==> src/rtl/tpu_host_seq.sv <==
// tpu_host_seq: bus initiator that runs one TPU matrix-multiply job per start.
//
// Sequence: stream A, B (and optionally C) words from a synchronous source RAM
// into the TPU slave port, fire a single-cycle matmul trigger, idle for
// MM_CYCLES, then read back the 2*DIM C half-rows over a valid/ready sink.
//
// Ports
//   clk, rst          clock, synchronous active-high reset
//   start, load_c     job request (sampled in IDLE); load_c=0 skips C init
//   busy, done        job in progress / one-cycle completion pulse
//   src_rd_en/addr    source RAM read strobe and word index
//   src_rdata         source RAM data, one cycle after src_rd_en
//   tpu_r_w/addr      TPU bus control (1 = write), address
//   tpu_dataIn        TPU write data
//   tpu_dataOut       TPU read data, combinational from tpu_addr
//   res_valid/ready   result handshake
//   res_data/res_idx  result word and its index (row = idx>>1, half = idx&1)
module tpu_host_seq #(
  parameter int unsigned DIM       = 8,
  parameter int unsigned BITS_C    = 16,
  parameter int unsigned ADDRW     = 16,
  parameter int unsigned DATAW     = 64,
  parameter int unsigned MM_CYCLES = 4 * DIM
) (
  input  logic                       clk,
  input  logic                       rst,
  input  logic                       start,
  input  logic                       load_c,
  output logic                       busy,
  output logic                       done,
  output logic                       src_rd_en,
  output logic [$clog2(4*DIM)-1:0]   src_addr,
  input  logic [DATAW-1:0]           src_rdata,
  output logic                       tpu_r_w,
  output logic [ADDRW-1:0]           tpu_addr,
  output logic [DATAW-1:0]           tpu_dataIn,
  input  logic [DATAW-1:0]           tpu_dataOut,
  output logic                       res_valid,
  input  logic                       res_ready,
  output logic [DATAW-1:0]           res_data,
  output logic [$clog2(2*DIM)-1:0]   res_idx
);

  localparam int unsigned SrcAw = $clog2(4 * DIM);
  localparam int unsigned ResW  = $clog2(2 * DIM);
  localparam int unsigned WaitW = (MM_CYCLES > 1) ? $clog2(MM_CYCLES) : 1;

  localparam logic [SrcAw-1:0] NumA     = SrcAw'(DIM);
  localparam logic [SrcAw-1:0] NumAb    = SrcAw'(2 * DIM);
  localparam logic [SrcAw-1:0] LastAll  = SrcAw'(4 * DIM - 1);
  localparam logic [SrcAw-1:0] LastAb   = SrcAw'(2 * DIM - 1);
  localparam logic [ResW-1:0]  LastRes  = ResW'(2 * DIM - 1);
  localparam logic [WaitW-1:0] LastWait = WaitW'(MM_CYCLES - 1);

  localparam logic [ADDRW-1:0] BaseA    = ADDRW'(12'h100);
  localparam logic [ADDRW-1:0] BaseB    = ADDRW'(12'h200);
  localparam logic [ADDRW-1:0] BaseC    = ADDRW'(12'h300);
  localparam logic [ADDRW-1:0] TrigAddr = ADDRW'(12'h400);

  // A C row of DIM elements must fill exactly two bus words.
  if ((DIM < 2) || (DIM > 8) || (MM_CYCLES < 1) || (ADDRW < 12) ||
      (DIM * BITS_C != 2 * DATAW)) begin : g_bad_cfg
    $error("tpu_host_seq: unsupported parameter combination");
  end

  typedef enum logic [2:0] {
    StIdle,
    StLoad,
    StTrig,
    StWait,
    StRdc,
    StDone
  } state_e;

  state_e             state_q, state_d;
  logic               load_c_q, load_c_d;
  logic [SrcAw-1:0]   w_q, w_d;          // next source word to read
  logic               rd_done_q, rd_done_d;
  logic               wr_vld_q, wr_vld_d; // a read issued last cycle; write it now
  logic [SrcAw-1:0]   wr_w_q, wr_w_d;     // source index of the pending write
  logic [WaitW-1:0]   wait_q, wait_d;
  logic [ResW-1:0]    k_q, k_d;

  logic [SrcAw-1:0]   last_w;
  logic [ADDRW-1:0]   wr_addr;

  assign last_w = load_c_q ? LastAll : LastAb;

  // Map a source word index onto its TPU register address.
  always_comb begin
    wr_addr = '0;
    if (wr_w_q < NumA) begin
      wr_addr = BaseA | (ADDRW'(wr_w_q) << 3);
    end else if (wr_w_q < NumAb) begin
      wr_addr = BaseB | (ADDRW'(wr_w_q - NumA) << 3);
    end else begin
      // C half index c = 2r+h, so r<<4 | h<<3 collapses to c<<3.
      wr_addr = BaseC | (ADDRW'(wr_w_q - NumAb) << 3);
    end
  end

  always_comb begin
    state_d    = state_q;
    load_c_d   = load_c_q;
    w_d        = w_q;
    rd_done_d  = rd_done_q;
    wr_vld_d   = 1'b0;
    wr_w_d     = wr_w_q;
    wait_d     = wait_q;
    k_d        = k_q;

    busy       = (state_q != StIdle);
    done       = 1'b0;
    src_rd_en  = 1'b0;
    src_addr   = w_q;
    tpu_r_w    = 1'b0;
    tpu_addr   = '0;
    tpu_dataIn = '0;
    res_valid  = 1'b0;
    res_data   = '0;
    res_idx    = k_q;

    case (state_q)
      StIdle: begin
        if (start) begin
          load_c_d  = load_c;
          w_d       = '0;
          rd_done_d = 1'b0;
          wr_w_d    = '0;
          state_d   = StLoad;
        end
      end

      StLoad: begin
        // Read side: one word per cycle until the terminal index is issued.
        if (!rd_done_q) begin
          src_rd_en = 1'b1;
          wr_vld_d  = 1'b1;
          wr_w_d    = w_q;
          if (w_q == last_w) begin
            rd_done_d = 1'b1;
          end else begin
            w_d = w_q + 1'b1;
          end
        end
        // Write side trails the read by one cycle, using the returned data.
        if (wr_vld_q) begin
          tpu_r_w    = 1'b1;
          tpu_addr   = wr_addr;
          tpu_dataIn = src_rdata;
          if (wr_w_q == last_w) begin
            w_d       = '0;
            rd_done_d = 1'b0;
            wr_w_d    = '0;
            state_d   = StTrig;
          end
        end
      end

      StTrig: begin
        // Exactly one cycle: a longer trigger would restart the TPU's counter.
        tpu_addr = TrigAddr;
        wait_d   = '0;
        state_d  = StWait;
      end

      StWait: begin
        if (wait_q == LastWait) begin
          wait_d  = '0;
          k_d     = '0;
          state_d = StRdc;
        end else begin
          wait_d = wait_q + 1'b1;
        end
      end

      StRdc: begin
        res_valid = 1'b1;
        tpu_addr  = BaseC | (ADDRW'(k_q) << 3);
        res_data  = tpu_dataOut;
        if (res_ready) begin
          if (k_q == LastRes) begin
            k_d     = '0;
            state_d = StDone;
          end else begin
            k_d = k_q + 1'b1;
          end
        end
      end

      StDone: begin
        done    = 1'b1;
        state_d = StIdle;
      end

      default: begin
        state_d = StIdle;
      end
    endcase
  end

  always_ff @(posedge clk) begin
    if (rst) begin
      state_q   <= StIdle;
      load_c_q  <= 1'b0;
      w_q       <= '0;
      rd_done_q <= 1'b0;
      wr_vld_q  <= 1'b0;
      wr_w_q    <= '0;
      wait_q    <= '0;
      k_q       <= '0;
    end else begin
      state_q   <= state_d;
      load_c_q  <= load_c_d;
      w_q       <= w_d;
      rd_done_q <= rd_done_d;
      wr_vld_q  <= wr_vld_d;
      wr_w_q    <= wr_w_d;
      wait_q    <= wait_d;
      k_q       <= k_d;
    end
  end

endmodule

==> config.mk <==
export PLATFORM = ihp-sg13g2
export DESIGN_NAME = tpu_host_seq
export DESIGN_NICKNAME = d
export VERILOG_FILES = /design/src/rtl/tpu_host_seq.sv
export SDC_FILE = /design/constraint.sdc
export NUM_CORES = 1
export LEC_CHECK = 0
export BUFFER_PORTS_ARGS = -buffer_cell sg13g2_buf_2
export CORE_UTILIZATION = 35
export DETAILED_ROUTE_END_ITERATION = 7
export HOLD_SLACK_MARGIN = 0.03
export PLACE_DENSITY = 0.88
export SETUP_SLACK_MARGIN = 0.4
export SLEW_MARGIN = 10
export SYNTH_ARGS = -nofsm -noshare
export SYNTH_HDL_FRONTEND = slang
export SYNTH_SLANG_ARGS = --single-unit
==> constraint.sdc <==
create_clock -name clk -period 2.8 [get_ports clk]
set_input_delay 0.42 -clock clk [delete_from_list [all_inputs] [get_ports clk]]
set_output_delay 0.42 -clock clk [all_outputs]
set_load 0.01 [all_outputs]
After elaboration in Yosys (flattened, before gate mapping)
Cells that the tools add are included.

operators by class
  add/sub/neg operators = 5
  $lt $le $gt $ge = 2
  eq/ne operators = 15
  muxes and demuxes = 43
  reduce and logical (&&, ||, !) cells = 9

operators with widths
  kind                 number
  $mux 64              3
  $mux 5               10
  $mux 16              3
  $pmux 16 s3          1
  $pmux 5 s2           3
  $mux 3               6
  $pmux 3 s5           1
  $mux 4               3
  $ne 2x2->1 const B   6
  $mux 1               11
  $add 5x1->5 const B  2
  $eq 5x5->1           2
  $pmux 4 s2           1
  $eq 3x2->1 const B   2
  $eq 3x3->1 const B   2
  $reduce_and 6->1     1
  $reduce_bool 2->1    3
  $sub 5x4->6 const B  1
  $sub 5x5->6 const B  1
  $eq 5x5->1 const B   1
  $lt 5x4->1 const B   1
  $lt 5x5->1 const B   1
  $add 4x1->4 const B  1
  $eq 4x4->1 const B   1
  other kinds (6)      7

word-level totals
  register bits after elaboration = 25
  input bits = 133
  output and inout port bits = 158
  logic and storage cells = 82

Depth between registers and ports, before layout
Gate-level depths: netlist of run 1.

  depth after elaboration = 7
  mapped depth = 7
  depth with buffers taken out = 5

Worst setup path after synthesis of run 1
No wires, ideal clock.

  path kind = reg-to-output
  start = register state_q[1]
  end = output tpu_dataIn[10]
  arrival time = 943 ps
  required time = 2,380 ps
  slack = 1,437 ps
  cell stages (with the launch flop) = 8
  buffers on the path = 3
  path through = dfrbpq_1 > buf_8 > nor2_2 > nand3_1 > inv_4 > buf_16 > buf_16 > and2_1

on the way
  longest elaborated chain between the ends = 2

RTL lines
  item                      line  source
  start: declaration        75    state_e state_q, state_d;
  start signal: assignment  204   state_q <= StIdle;
  start signal: assignment  213   state_q <= state_d;
  $eq 3x1->1                123   case (state_q)
  $mux 64                   123
  end: declaration          36    output logic [DATAW-1:0] tpu_dataIn,

No other way between the ends.

Worst setup path after layout of run 1
  start = register state_q[1]
  end = output tpu_dataIn[3]

Same word-level chain as after synthesis.

==> run summary, run 1 <==
* DRC: 0
* filler cell count: 668
* Arr. time, crit path: 1.71 ns
* largest net degree at the start of global routing: 9
* share of Yosys cell area claimed by the top area cell type: 29.7%
* routed via count: 3323
* origin of the worst min-delay path: rd_done_q$_SDFFE_PP0P_
* portion of the post-synthesis area used by sequential elements: 29.0%
* count of buffers added by post-CTS timing repair for setup: 0
* required time of the worst setup path: 2.38 ns
* xor/xnor cell area share of the yosys netlist: 0.688%
* cells after synthesis: 333
* setup repair after global routing missed its margin: no
* portion of netlist area occupied by mux cells: 1.72%
* final HPWL from detailed placement: 17100 um
* number of distinct library cell variants in the gate-level netlist after synthesis: 34
* Worst slew margin: 87.0%
* die boundary height: 145 um
* synthesized-area fraction occupied by ao, oa, aoi and oai cells: 8.68%
* Gates resized, CTS repair: 0
* number of H-tree branching levels: 2
* VDD IR max: 2.46 mV
* slew at the pin closest to its max-slew limit: 0.325 ns
* flop2flop setup slack: 1.38 ns
* number of buffers inserted by hold repair at cts: 0
* share of cells above drive strength 1: 45.0%
* max_cap viols: 0
* worst setup skew after layout: 0.00452 ns
* type of element capturing the critical path: primary output
* Fin. Hold Viols: 0
* Highest Clock Rate: 470 MHz
* final weighted congestion in routability-driven placement: 0.751
* WHS Path Cells: 1
* share of the core filled with cells in the final layout: 59.7%
* Period Utilization, post-route: 76.0%
* number of top-level design ports: 291
* number of global-route vias before repair: 3083
* WL per Instance: 28.9 um
* average size of a mapped cell: 12.7 um^2
* Cell Rows: 28
* Std-Cell Core Area: 11600 um^2
* area of the mapped netlist: 4220 um^2
* aggregate negative setup slack: 0 ns
* initial standard-cell utilization of the core: 36.4%
* remaining global-route overflow: 0
* synthesis-stage register bit count: 25
* routed wire length: 18900 um
* number of buffers on the longest clock path: 2
* Worst-path clk slew: 0.05 ns
* largest family of logic cells by synthesized area: simple AND/OR/NAND/NOR gates
* launching point of the worst reg2reg path: state_q[1]$_SDFFE_PP0P_
* TritonCTS clock tree: built
* later-pin clock latency in the skew report: 0.20 ns
* Main synth FF type: sg13g2_dfrbpq_1
* PD cells: 112 nW/um^2
* Syn-to-layout area delta: 63.8%
* Yosys warning count: 1
* antenna violations before repair: 0
* Clk Tree Root Cell: sg13g2_buf_4
* launching element of the worst setup path: state_q[1]$_SDFFE_PP0P_
* leakage power of the design: 0.337 uW
* Overall Global Routing Usage: 11.5%
* wire length of the first global-routing pass: 26200 um
* Inserted Clock Buffers: 5
* die boundary width: 145 um
* number of setup violations in the final report: 0
* initial drt markers: 229
* outcome: complete, no violations
* number of port buffers: 281
* drt first pass iters: 4
* Yosys top cell by area: sg13g2_and2_1
* Die Area: 21000 um^2
* total inserted antenna cells: 0
* pins over their fanout limit: 0
* highest fanout seen on the critical path: 8
* Pins Over Slew Limit: 0
* number of clock sinks seen by CTS: 25
* Worst Setup Start Kind: flop
* synthesized-area fraction occupied by and/or/nand/nor cells: 48.1%
* clock period minus worst slack: 2.13 ns
* Synth top cells by count: 138 x sg13g2_and2_1, 25 x sg13g2_dfrbpq_1, 18 x sg13g2_buf_1
* Worst Setup Slack post-DPL: 0.921 ns
* Final Worst Setup Slack: 0.673 ns
* critical path class: flop to primary output
* remaining antenna violation count: 0
* number of well taps: 0
* Worst Hold Path EP: wr_vld_q$_SDFF_PP0_
* Min-Delay Path Class: flop to flop
* net total in the final layout: 786
* Worst Reg-to-Reg Cells: 6
* end of the worst register-to-register path: src_addr[1]$_SDFFE_PP0P_
* drt via density: 5.08
* largest cells by area after synthesis: sg13g2_and2_1 30%, sg13g2_dfrbpq_1 29%, sg13g2_buf_8 3.4%
* most used standard cell by instance count after synthesis: sg13g2_and2_1
==> final cells by class <==
cell class	count	area [um^2]	share of cell area, %
clock buffer	5	72.6	1.05
multi-input combinational	262	2500	36.1
clock inverter	3	16.3	0.236
timing repair buffer	310	2760	40.0
inverter	15	92.5	1.34
tie	34	247	3.57
sequential	25	1220	17.7
==> flip-flops by register name, summed over array words and instances (netlist names) <==
signal,flops
rd_done_q,1
src_addr,5
res_idx,4
wait_q,5
state_q,3
wr_vld_q,1
load_c_q,1
wr_w_q,5
==> worst max-delay path, cell delays in order (launching register included) <==
cell,delay (ns)
sg13g2_dfrbpq_1,0.19
sg13g2_buf_1,0.14
sg13g2_nor2_2,0.18
sg13g2_nand3_1,0.25
sg13g2_inv_4,0.09
sg13g2_buf_1,0.14
sg13g2_buf_1,0.16
sg13g2_buf_1,0.15
sg13g2_and2_1,0.12
sg13g2_buf_2,0.09
==> per-layer routing <==
metal   vias to the layer above  global-route usage, %  routed length [um]
Metal3                      120                   19.0                8950
Metal1                     1696                      -                   -
Metal4                        2                  0.196                 693
Metal5                        -                      0                  16
Metal2                     1505                   27.7                9270
==> worst max-delay path by stage <==
stage | endpoint | slack (ns) | cells past startpoint
floorplan | tpu_dataIn[10] | 1.44 | 7
global placement | tpu_dataIn[21] | 1.02 | 9
detailed placement | tpu_dataIn[3] | 0.92 | 9
CTS | tpu_dataIn[3] | 0.69 | 9
global route | tpu_dataIn[8] | 0.50 | 9
finish | tpu_dataIn[3] | 0.67 | 9
==> cells by family after synthesis <==
| group | after synthesis |
|---|---|
| AO/OA/AOI/OAI | 35 |
| buffers and inverters | 44 |
| multiplexers | 4 |
| flip-flops | 25 |
| AND/OR/NAND/NOR | 221 |
| other | 2 |
| XOR/XNOR | 2 |
==> placed cells by master, fill, tap and decap left out, drive strengths merged, types with 4 or more instances in the layout <==
cell type and count:
buf 315, nor3 10, nand2b 4, dfrbpq 25
a221oi 6, o21ai 10, nor2b 5, and2 138
inv 18, nand2 17, and3 5, tielo 9
nor2 11, nand4 7, nand3 12, or2 6
tiehi 25, a22oi 5, a21oi 12, mux2 4
==> stage by stage <==
stage               hold WS (ns)  instance area [um^2]  cells  power, uW
floorplan                  0.288                  4450    365        550
global placement           0.318                  6820    646        623
detailed placement         0.328                  6820    646        626
CTS                        0.339                  6910    654        772
global route               0.358                  6910    654        798
finish                     0.333                  6910    654        771
==> report_power, final <==
group          internal [uW]  total [uW]  switching (uW)
clock network           69.3         150            80.0
logic                   72.0         129            56.9
registers                488         492            4.46
total                    629         771             141
Note: power is estimated with default switching activity, not from simulation.
==> inputs of run 2 (changes only) <==
- ABC_AREA: not set -> 1
- PLACE_DENSITY: 0.88 -> 0.9
- clock period: 2.8 -> 2.25 ns (I/O delays scaled with it)
==> run 2 against run 1 <==
  * Non-clock buffer count grew 1
  * Final cell count grew 3.1%
  * Via count shrank 0.51%
  * Critical path type unchanged
  * Count of clock-buffer cells in the layout is the same
  * Wire length shrank 4.5%
  * Sequential share of layout area grew 0.13 points
  * Synthesized cell count grew 4.5%
  * Worst setup slack lost 0.16 ns
  * Clock power grew 26%
  * Register-to-register slack lost 0.34 ns
==> run summary, run 2 <==
* synthesis-stage register bit count: 25, unchanged
* net total in the final layout: 806, +2.5%
* Highest Clock Rate: 575 MHz
* number of setup violations in the final report: 0, unchanged
* remaining antenna violation count: 0, unchanged
* cells after synthesis: 348, +4.5%
* worst setup skew after layout: 0.00553 ns, +0.00100 ns
* commonest non-fill, non-tap cells in the layout: 283 x sg13g2_buf_2, 137 x sg13g2_nor2b_1, 34 x sg13g2_nor2_1
* Arr. time, crit path: 1.40 ns, -0.31 ns
* Yosys top cell by area: sg13g2_nor2b_1
* number of buffers on the longest clock path: 2, unchanged
* initial drt markers: 211, -7.9%
* pins over their fanout limit: 0, unchanged
* share of cells above drive strength 1: 44.5%, -0.44 points
* Critical path buffers and inverters: 6, unchanged
* switching power summed over all nets: 681 uW, +380%
* Synth top cells by count: 137 x sg13g2_nor2b_1, 34 x sg13g2_nor2_1, 30 x sg13g2_nand2_1
* die boundary width: 142 um, -2.2%
* area of the mapped netlist: 3980 um^2, -5.7%
* Std-Cell Core Area: 10800 um^2, -6.5%
* most used standard cell by instance count after synthesis: sg13g2_nor2b_1
* Worst Setup Start Kind: flop
* WL per Instance: 26.8 um, -7.3%
* PD cells: 274 nW/um^2, +150%
* Worst-path clk slew: 0.05 ns, about the same
* wire length of the first global-routing pass: 24600 um, -5.8%
* largest net degree at the start of global routing: 9, unchanged
* Period Utilization, post-route: 77.4%
* portion of the post-synthesis area used by sequential elements: 30.8%, +1.7 points
* slew at the pin closest to its max-slew limit: 0.416 ns, +0.0914 ns
* number of port buffers: 281, unchanged
* number of distinct library cell variants in the gate-level netlist after synthesis: 24, -29%
* clock period minus worst slack: 1.74 ns
* number of well taps: 0, unchanged
* origin of the worst min-delay path: rd_done_q$_SDFFE_PP0P_
* most frequent standard cell in the layout excluding fill and tap cells: sg13g2_buf_2
* maximum cell stage delay along the critical path: 0.24 ns, about the same
* Pins Over Slew Limit: 0, unchanged
* leakage power of the design: 0.292 uW, -13%
* final HPWL from detailed placement: 16300 um, -4.4%
* series of cell instances along the critical path: inv_1 > nand3_1 > inv_2 > nand2_2 > buf_1 > buf_1 > buf_1 > nor2b_1 > buf_2
* Worst slew margin: 83.4%, -3.6 points
* Routed Metal3 length: 8030 um, -10%
* outcome: complete, no violations
* VDD IR max: 3.92 mV, +59%
* number of top-level design ports: 291, unchanged
* post-layout instance area: 6860 um^2, -0.71%
* initial standard-cell utilization of the core: 36.8%, +0.33 points
* placed cell areas: 6710 um^2, -1.6%
* Die Area: 20100 um^2, -4.3%
* cell mode on critical path: sg13g2_buf_1
* Stages on worst setup path: 9, unchanged
* length of routed wiring on Metal2: 9250 um, -0.16%
* share of Yosys cell area claimed by the top area cell type: 31.2%, +1.6 points
* max_cap viols: 0, unchanged
* type of element capturing the critical path: primary output
* Inserted Clock Buffers: 5, unchanged
* final weighted congestion in routability-driven placement: 0.620, -17%
* Final Worst Setup Slack: 0.509 ns, -0.163 ns
* die boundary height: 142 um, -2.2%
* Min-Delay Path Class: flop to flop
* Fin. Hold Viols: 0, unchanged
* Clk Tree Root Cell: sg13g2_buf_4
* cell class contributing the biggest share of worst-path delay: buffers and inverters
* part of the power in registers: 40.5%, -23 points
* Yosys warning count: 1, unchanged
* DRC: 0, unchanged
* Worst Reg-to-Reg Cells: 8, +2
* total inserted antenna cells: 0, unchanged
* drt via density: 4.91, -3.5%
* highest fanout seen on the critical path: 8, unchanged
* required time of the worst setup path: 1.91 ns, -0.47 ns
* aggregate negative setup slack: 0 ns, unchanged
* critical path class: flop to primary output
* wire length on Metal4: 805 um, +16%
* routed wire length: 18100 um, -4.5%
* drt first pass iters: 4, unchanged
* number of H-tree branching levels: 2, unchanged
* proportion of power drawn by the clock network: 10.1%, -9.3 points
* WHS Path Cells: 1, unchanged
* antenna violations before repair: 0, unchanged
* Overall Global Routing Usage: 11.3%, -0.16 points
* later-pin clock latency in the skew report: 0.20 ns, about the same
* routed via count: 3306, -0.51%
* Syn-to-layout area delta: 72.5%
* remaining global-route overflow: 0, unchanged
* Worst Setup Slack post-DPL: 0.661 ns, -0.260 ns
* Worst path slowest cell: sg13g2_dfrbpq_1
* launching point of the worst reg2reg path: state_q[2]$_SDFFE_PP0P_
* TritonCTS clock tree: built
* number of buffers inserted by hold repair at cts: 0, unchanged
* fraction of power spent switching nets: 36.2%, +18 points
* Main synth FF type: sg13g2_dfrbpq_1
* power share of the combinational group: 49.4%, +33 points
* setup repair after global routing missed its margin: yes
* number of global-route vias before repair: 2989, -3.0%
* largest cells by area after synthesis: sg13g2_nor2b_1 31%, sg13g2_dfrbpq_1 31%, sg13g2_nor2_1 6.2%
* filler cell count: 634, -5.1%
* average size of a mapped cell: 11.4 um^2, -9.7%
* Cell Rows: 27, -3.6%
* launching element of the worst setup path: state_q[1]$_SDFFE_PP0P_
* number of clock sinks seen by CTS: 25, unchanged
* internal cell power: 1200 uW, +90%
run 2: cell count changes after synthesis, moves of 7 or more:
cell / change
sg13g2_and2_1: -137
sg13g2_nor2b_1: +132
sg13g2_nor2_1: +24
sg13g2_nand2_1: +15
sg13g2_inv_1: +10
sg13g2_nor3_1: +7
run 2: worst register-to-register path, stage delays in order, from the launching register on:
cell and delay (ns):
sg13g2_dfrbpq_1 0.29, sg13g2_inv_8 0.06, sg13g2_nor3_1 0.34, sg13g2_nand2_1 0.15, sg13g2_nand3_1 0.06, sg13g2_nor2_1 0.04, sg13g2_nand3_1 0.04, sg13g2_nand2_1 0.05
sg13g2_nor2b_1 0.07
run 2: worst paths after layout:
kind                                                 to  slack, ns
worst min-delay path                wr_vld_q$_SDFF_PP0_       0.30
worst max register to register  state_q[2]$_SDFFE_PP0P_       1.04
worst min register to register      wr_vld_q$_SDFF_PP0_       0.30
worst max-delay path                     tpu_dataIn[31]       0.51
run 2: logic make-up (layout without fill, tap and decap cells):
logic type                count (synthesis)  count (layout)  synth area share [%]
AOI/OAI and AO/OA                        27              27                  6.29
DFF                                      25              25                  30.8
other                                     2              34                 0.365
buffers and inverters                    51             345                  9.30
and+or+nand+nor                         241             241                  52.5
xor gates and xnor gates                  2               2                 0.730
run 2: layout make-up:
type / instances / area (um^2) / share of cell area, %
inverters: 26 / 158 / 2.30
clock inverters: 3 / 16.3 / 0.238
clock buffers: 5 / 72.6 / 1.06
flip-flops and latches: 25 / 1220 / 17.8
multi-input cells: 270 / 2370 / 34.6
repair buffers: 311 / 2770 / 40.4
tie cells: 34 / 247 / 3.60
run 2: timing repair:
item | in CTS | in global routing
setup buffers | 0 | 8
gates resized for setup | 0 | 2
setup endpoints to repair | 0 | 61
endpoints found under the hold margin | 0 | 0
run 2: routing by layer:
metal / part of all wire, % / vias to the layer above / global-route usage [%]
Metal1: - / 1700 / -
Metal2: 51 / 1494 / 29.7
Metal5: 0 / - / 0
Metal3: 44 / 112 / 16.8
Metal4: 4.5 / 0 / 0.232
run 2: per-stage QoR:
stage / cells / total power [uW] / hold WS, ns / utilization (%)
final: 674 / 1880 / 0.301 / 63.4
after floorplan: 380 / 1260 / 0.265 / -
after global routing: 674 / 2000 / 0.315 / 63.4
after CTS: 666 / 1860 / 0.304 / 62.8
after global placement: 658 / 1630 / 0.287 / 62.0
after detailed placement: 658 / 1670 / 0.291 / 62.0
run 2: power by group through the flow:
stage	combinational (uW)	clock [uW]	sequential [uW]
floorplan	509	0	755
global placement	871	0	763
detailed placement	897	0	770
CTS	903	194	761
global route	1020	215	769
finish	929	189	761
==> inputs of run 3 (changes only) <==
- CORE_UTILIZATION: 35 -> 33
- PLACE_DENSITY: 0.9 -> 0.89
- clock period: 2.25 -> 1.6 ns (I/O delays scaled with it)
==> run 3 against run 2 <==
  * Core utilization increased by 12 points
  * Hold slack got worse by 0.053 ns
  * Sequential power increased by 41%
  * Critical path type unchanged
==> run summary, run 3 (synthesis results as in run 2) <==
* outcome: complete, no violations
* net total in the final layout: 855, +6.1%
* wire length of the first global-routing pass: 27900 um, +13%
* setup repair after global routing missed its margin: yes
* slew at the pin closest to its max-slew limit: 0.268 ns, -0.148 ns
* Inserted Clock Buffers: 5, unchanged
* Die Area: 21000 um^2, +4.5%
* initial drt markers: 476, +130%
* WL per Instance: 34.2 um, +27%
* max_cap viols: 0, unchanged
* Cell Rows: 28, +3.7%
* number of setup violations in the final report: 0, unchanged
* die boundary width: 145 um, +2.2%
* Min-Delay Path Class: input port to flop
* commonest non-fill, non-tap cells in the layout: 291 x sg13g2_buf_2, 78 x sg13g2_nor2b_2, 59 x sg13g2_nor2b_1
* type of element capturing the critical path: primary output
* origin of the worst min-delay path: rst
* Highest Clock Rate: 675 MHz
* power share of the combinational group: 64.1%, +15 points
* Worst Setup Slack post-DPL: 0.245 ns, -0.416 ns
* length of routed wiring on Metal2: 12100 um, +31%
* drt via density: 5.76, +17%
* worst hold margin: 0.248 ns, -0.0527 ns
* Clk Tree Root Cell: sg13g2_buf_4
* pins over their fanout limit: 0, unchanged
* part of the power in registers: 28.7%, -12 points
* worst setup skew after layout: 0.00841 ns, +0.00288 ns
* remaining antenna violation count: 0, unchanged
* later-pin clock latency in the skew report: 0.20 ns, about the same
* clock period minus worst slack: 1.48 ns
* launching element of the worst setup path: state_q[2]$_SDFFE_PP0P_
* final HPWL from detailed placement: 15700 um, -3.9%
* Std-Cell Core Area: 11600 um^2, +7.0%
* PD cells: 429 nW/um^2, +57%
* die boundary height: 145 um, +2.2%
* Arr. time, crit path: 1.24 ns, -0.16 ns
* launching point of the worst reg2reg path: state_q[1]$_SDFFE_PP0P_
* leakage power of the design: 0.299 uW, +2.6%
* fraction of power spent switching nets: 35.8%, -0.43 points
* Final Worst Setup Slack: 0.118 ns, -0.391 ns
* highest fanout seen on the critical path: 8, unchanged
* critical path class: flop to primary output
* TritonCTS clock tree: built
* proportion of power drawn by the clock network: 7.2%, -2.9 points
* initial standard-cell utilization of the core: 34.4%, -2.4 points
* remaining global-route overflow: 0, unchanged
* Pins Over Slew Limit: 0, unchanged
* routed wire length: 24700 um, +37%
* Syn-to-layout area delta: 119%
* final weighted congestion in routability-driven placement: 0.739, +19%
* placed cell areas: 6750 um^2, +0.54%
* required time of the worst setup path: 1.36 ns, -0.55 ns
* DRC: 0, unchanged
* number of buffers on the longest clock path: 2, unchanged
* Overall Global Routing Usage: 12.1%, +0.80 points
* largest net degree at the start of global routing: 9, unchanged
* number of global-route vias before repair: 3251, +8.8%
* number of clock sinks seen by CTS: 25, unchanged
* switching power summed over all nets: 1340 uW, +96%
* Routed Metal3 length: 10100 um, +26%
* internal cell power: 2400 uW, +100%
* drt first pass iters: 5, +1
* total inserted antenna cells: 0, unchanged
* most frequent standard cell in the layout excluding fill and tap cells: sg13g2_buf_2
* number of port buffers: 281, unchanged
* number of buffers inserted by hold repair at cts: 0, unchanged
* VDD IR max: 7.20 mV, +84%
* Worst Setup Start Kind: flop
* routed via count: 4163, +26%
* share of cells above drive strength 1: 62.2%, +18 points
* Fin. Hold Viols: 0, unchanged
* number of H-tree branching levels: 2, unchanged
* Worst slew margin: 89.3%, +5.9 points
* Period Utilization, post-route: 92.6%
* aggregate negative setup slack: 0 ns, unchanged
* wire length on Metal4: 2460 um, +210%
* Worst-path clk slew: 0.05 ns, about the same
* number of well taps: 0, unchanged
* post-layout instance area: 8700 um^2, +27%
* number of top-level design ports: 291, unchanged
* antenna violations before repair: 0, unchanged
* top routing layer in use: Metal5
run 3: changes by cell type in the layout (fill, tap and decap cells not counted), sizes merged:
| cell | delta |
|---|---|
| buf | +49 |
run 3: repair_timing:
action,CTS,global route
setup buffers,32,21
gates cloned,0,0
gates resized for setup,101,117
setup endpoints to repair,143,159
pin swaps,8,11
run 3: cell type report:
type                       count  area [um^2]
clock buffer                   5         72.6
clock inverter                 3         16.3
fill                         408         2880
inverter                      26          163
multi-input combinational    270         2740
sequential                    25         1230
tie                           34          247
timing repair buffer         360         4230
run 3: worst max-delay path, cell delays in order (launching register included):
cell and delay (ns):
sg13g2_dfrbpq_2 0.22, sg13g2_inv_8 0.03, sg13g2_nand3_1 0.11, sg13g2_inv_2 0.06
sg13g2_nand2_2 0.10, sg13g2_buf_1 0.10, sg13g2_buf_2 0.08, sg13g2_buf_8 0.09
sg13g2_nor2b_1 0.12, sg13g2_buf_2 0.13
run 3: worst paths after layout:
path                                  end  slack, ns  cells past startpoint
setup / recovery           tpu_dataIn[44]       0.12                      9
hold / removal    res_idx[0]$_SDFFE_PP0P_       0.25                      2
setup reg to reg  res_idx[3]$_SDFFE_PP0P_       0.17                     12
hold reg to reg       wr_vld_q$_SDFF_PP0_       0.33                      1
run 3: per-stage QoR:
stage          utilization (%)  power (uW)  cells
2_1_floorplan                -        1780    380
3_3_place_gp              58.2        2310    662
3_5_place_dp              58.2        2340    662
4_1_cts                   67.7        3100    702
5_1_grt                   75.1        3890    723
6_report                  75.1        3740    723
run 3: power groups by stage:
stage,registers (uW),logic [uW],clock network (uW)
6_report,1070,2390,268
5_1_grt,1080,2510,298
4_1_cts,1060,1770,267
3_5_place_dp,1080,1260,0
3_3_place_gp,1070,1240,0
2_1_floorplan,1060,715,0
run 3: routing by layer:
| metal | global-route usage, % | vias to the layer above |
|---|---|---|
| Metal5 | 0 | - |
| Metal4 | 0.633 | 2 |
| Metal3 | 18.1 | 328 |
| Metal2 | 31.5 | 2023 |
| Metal1 | - | 1810 |
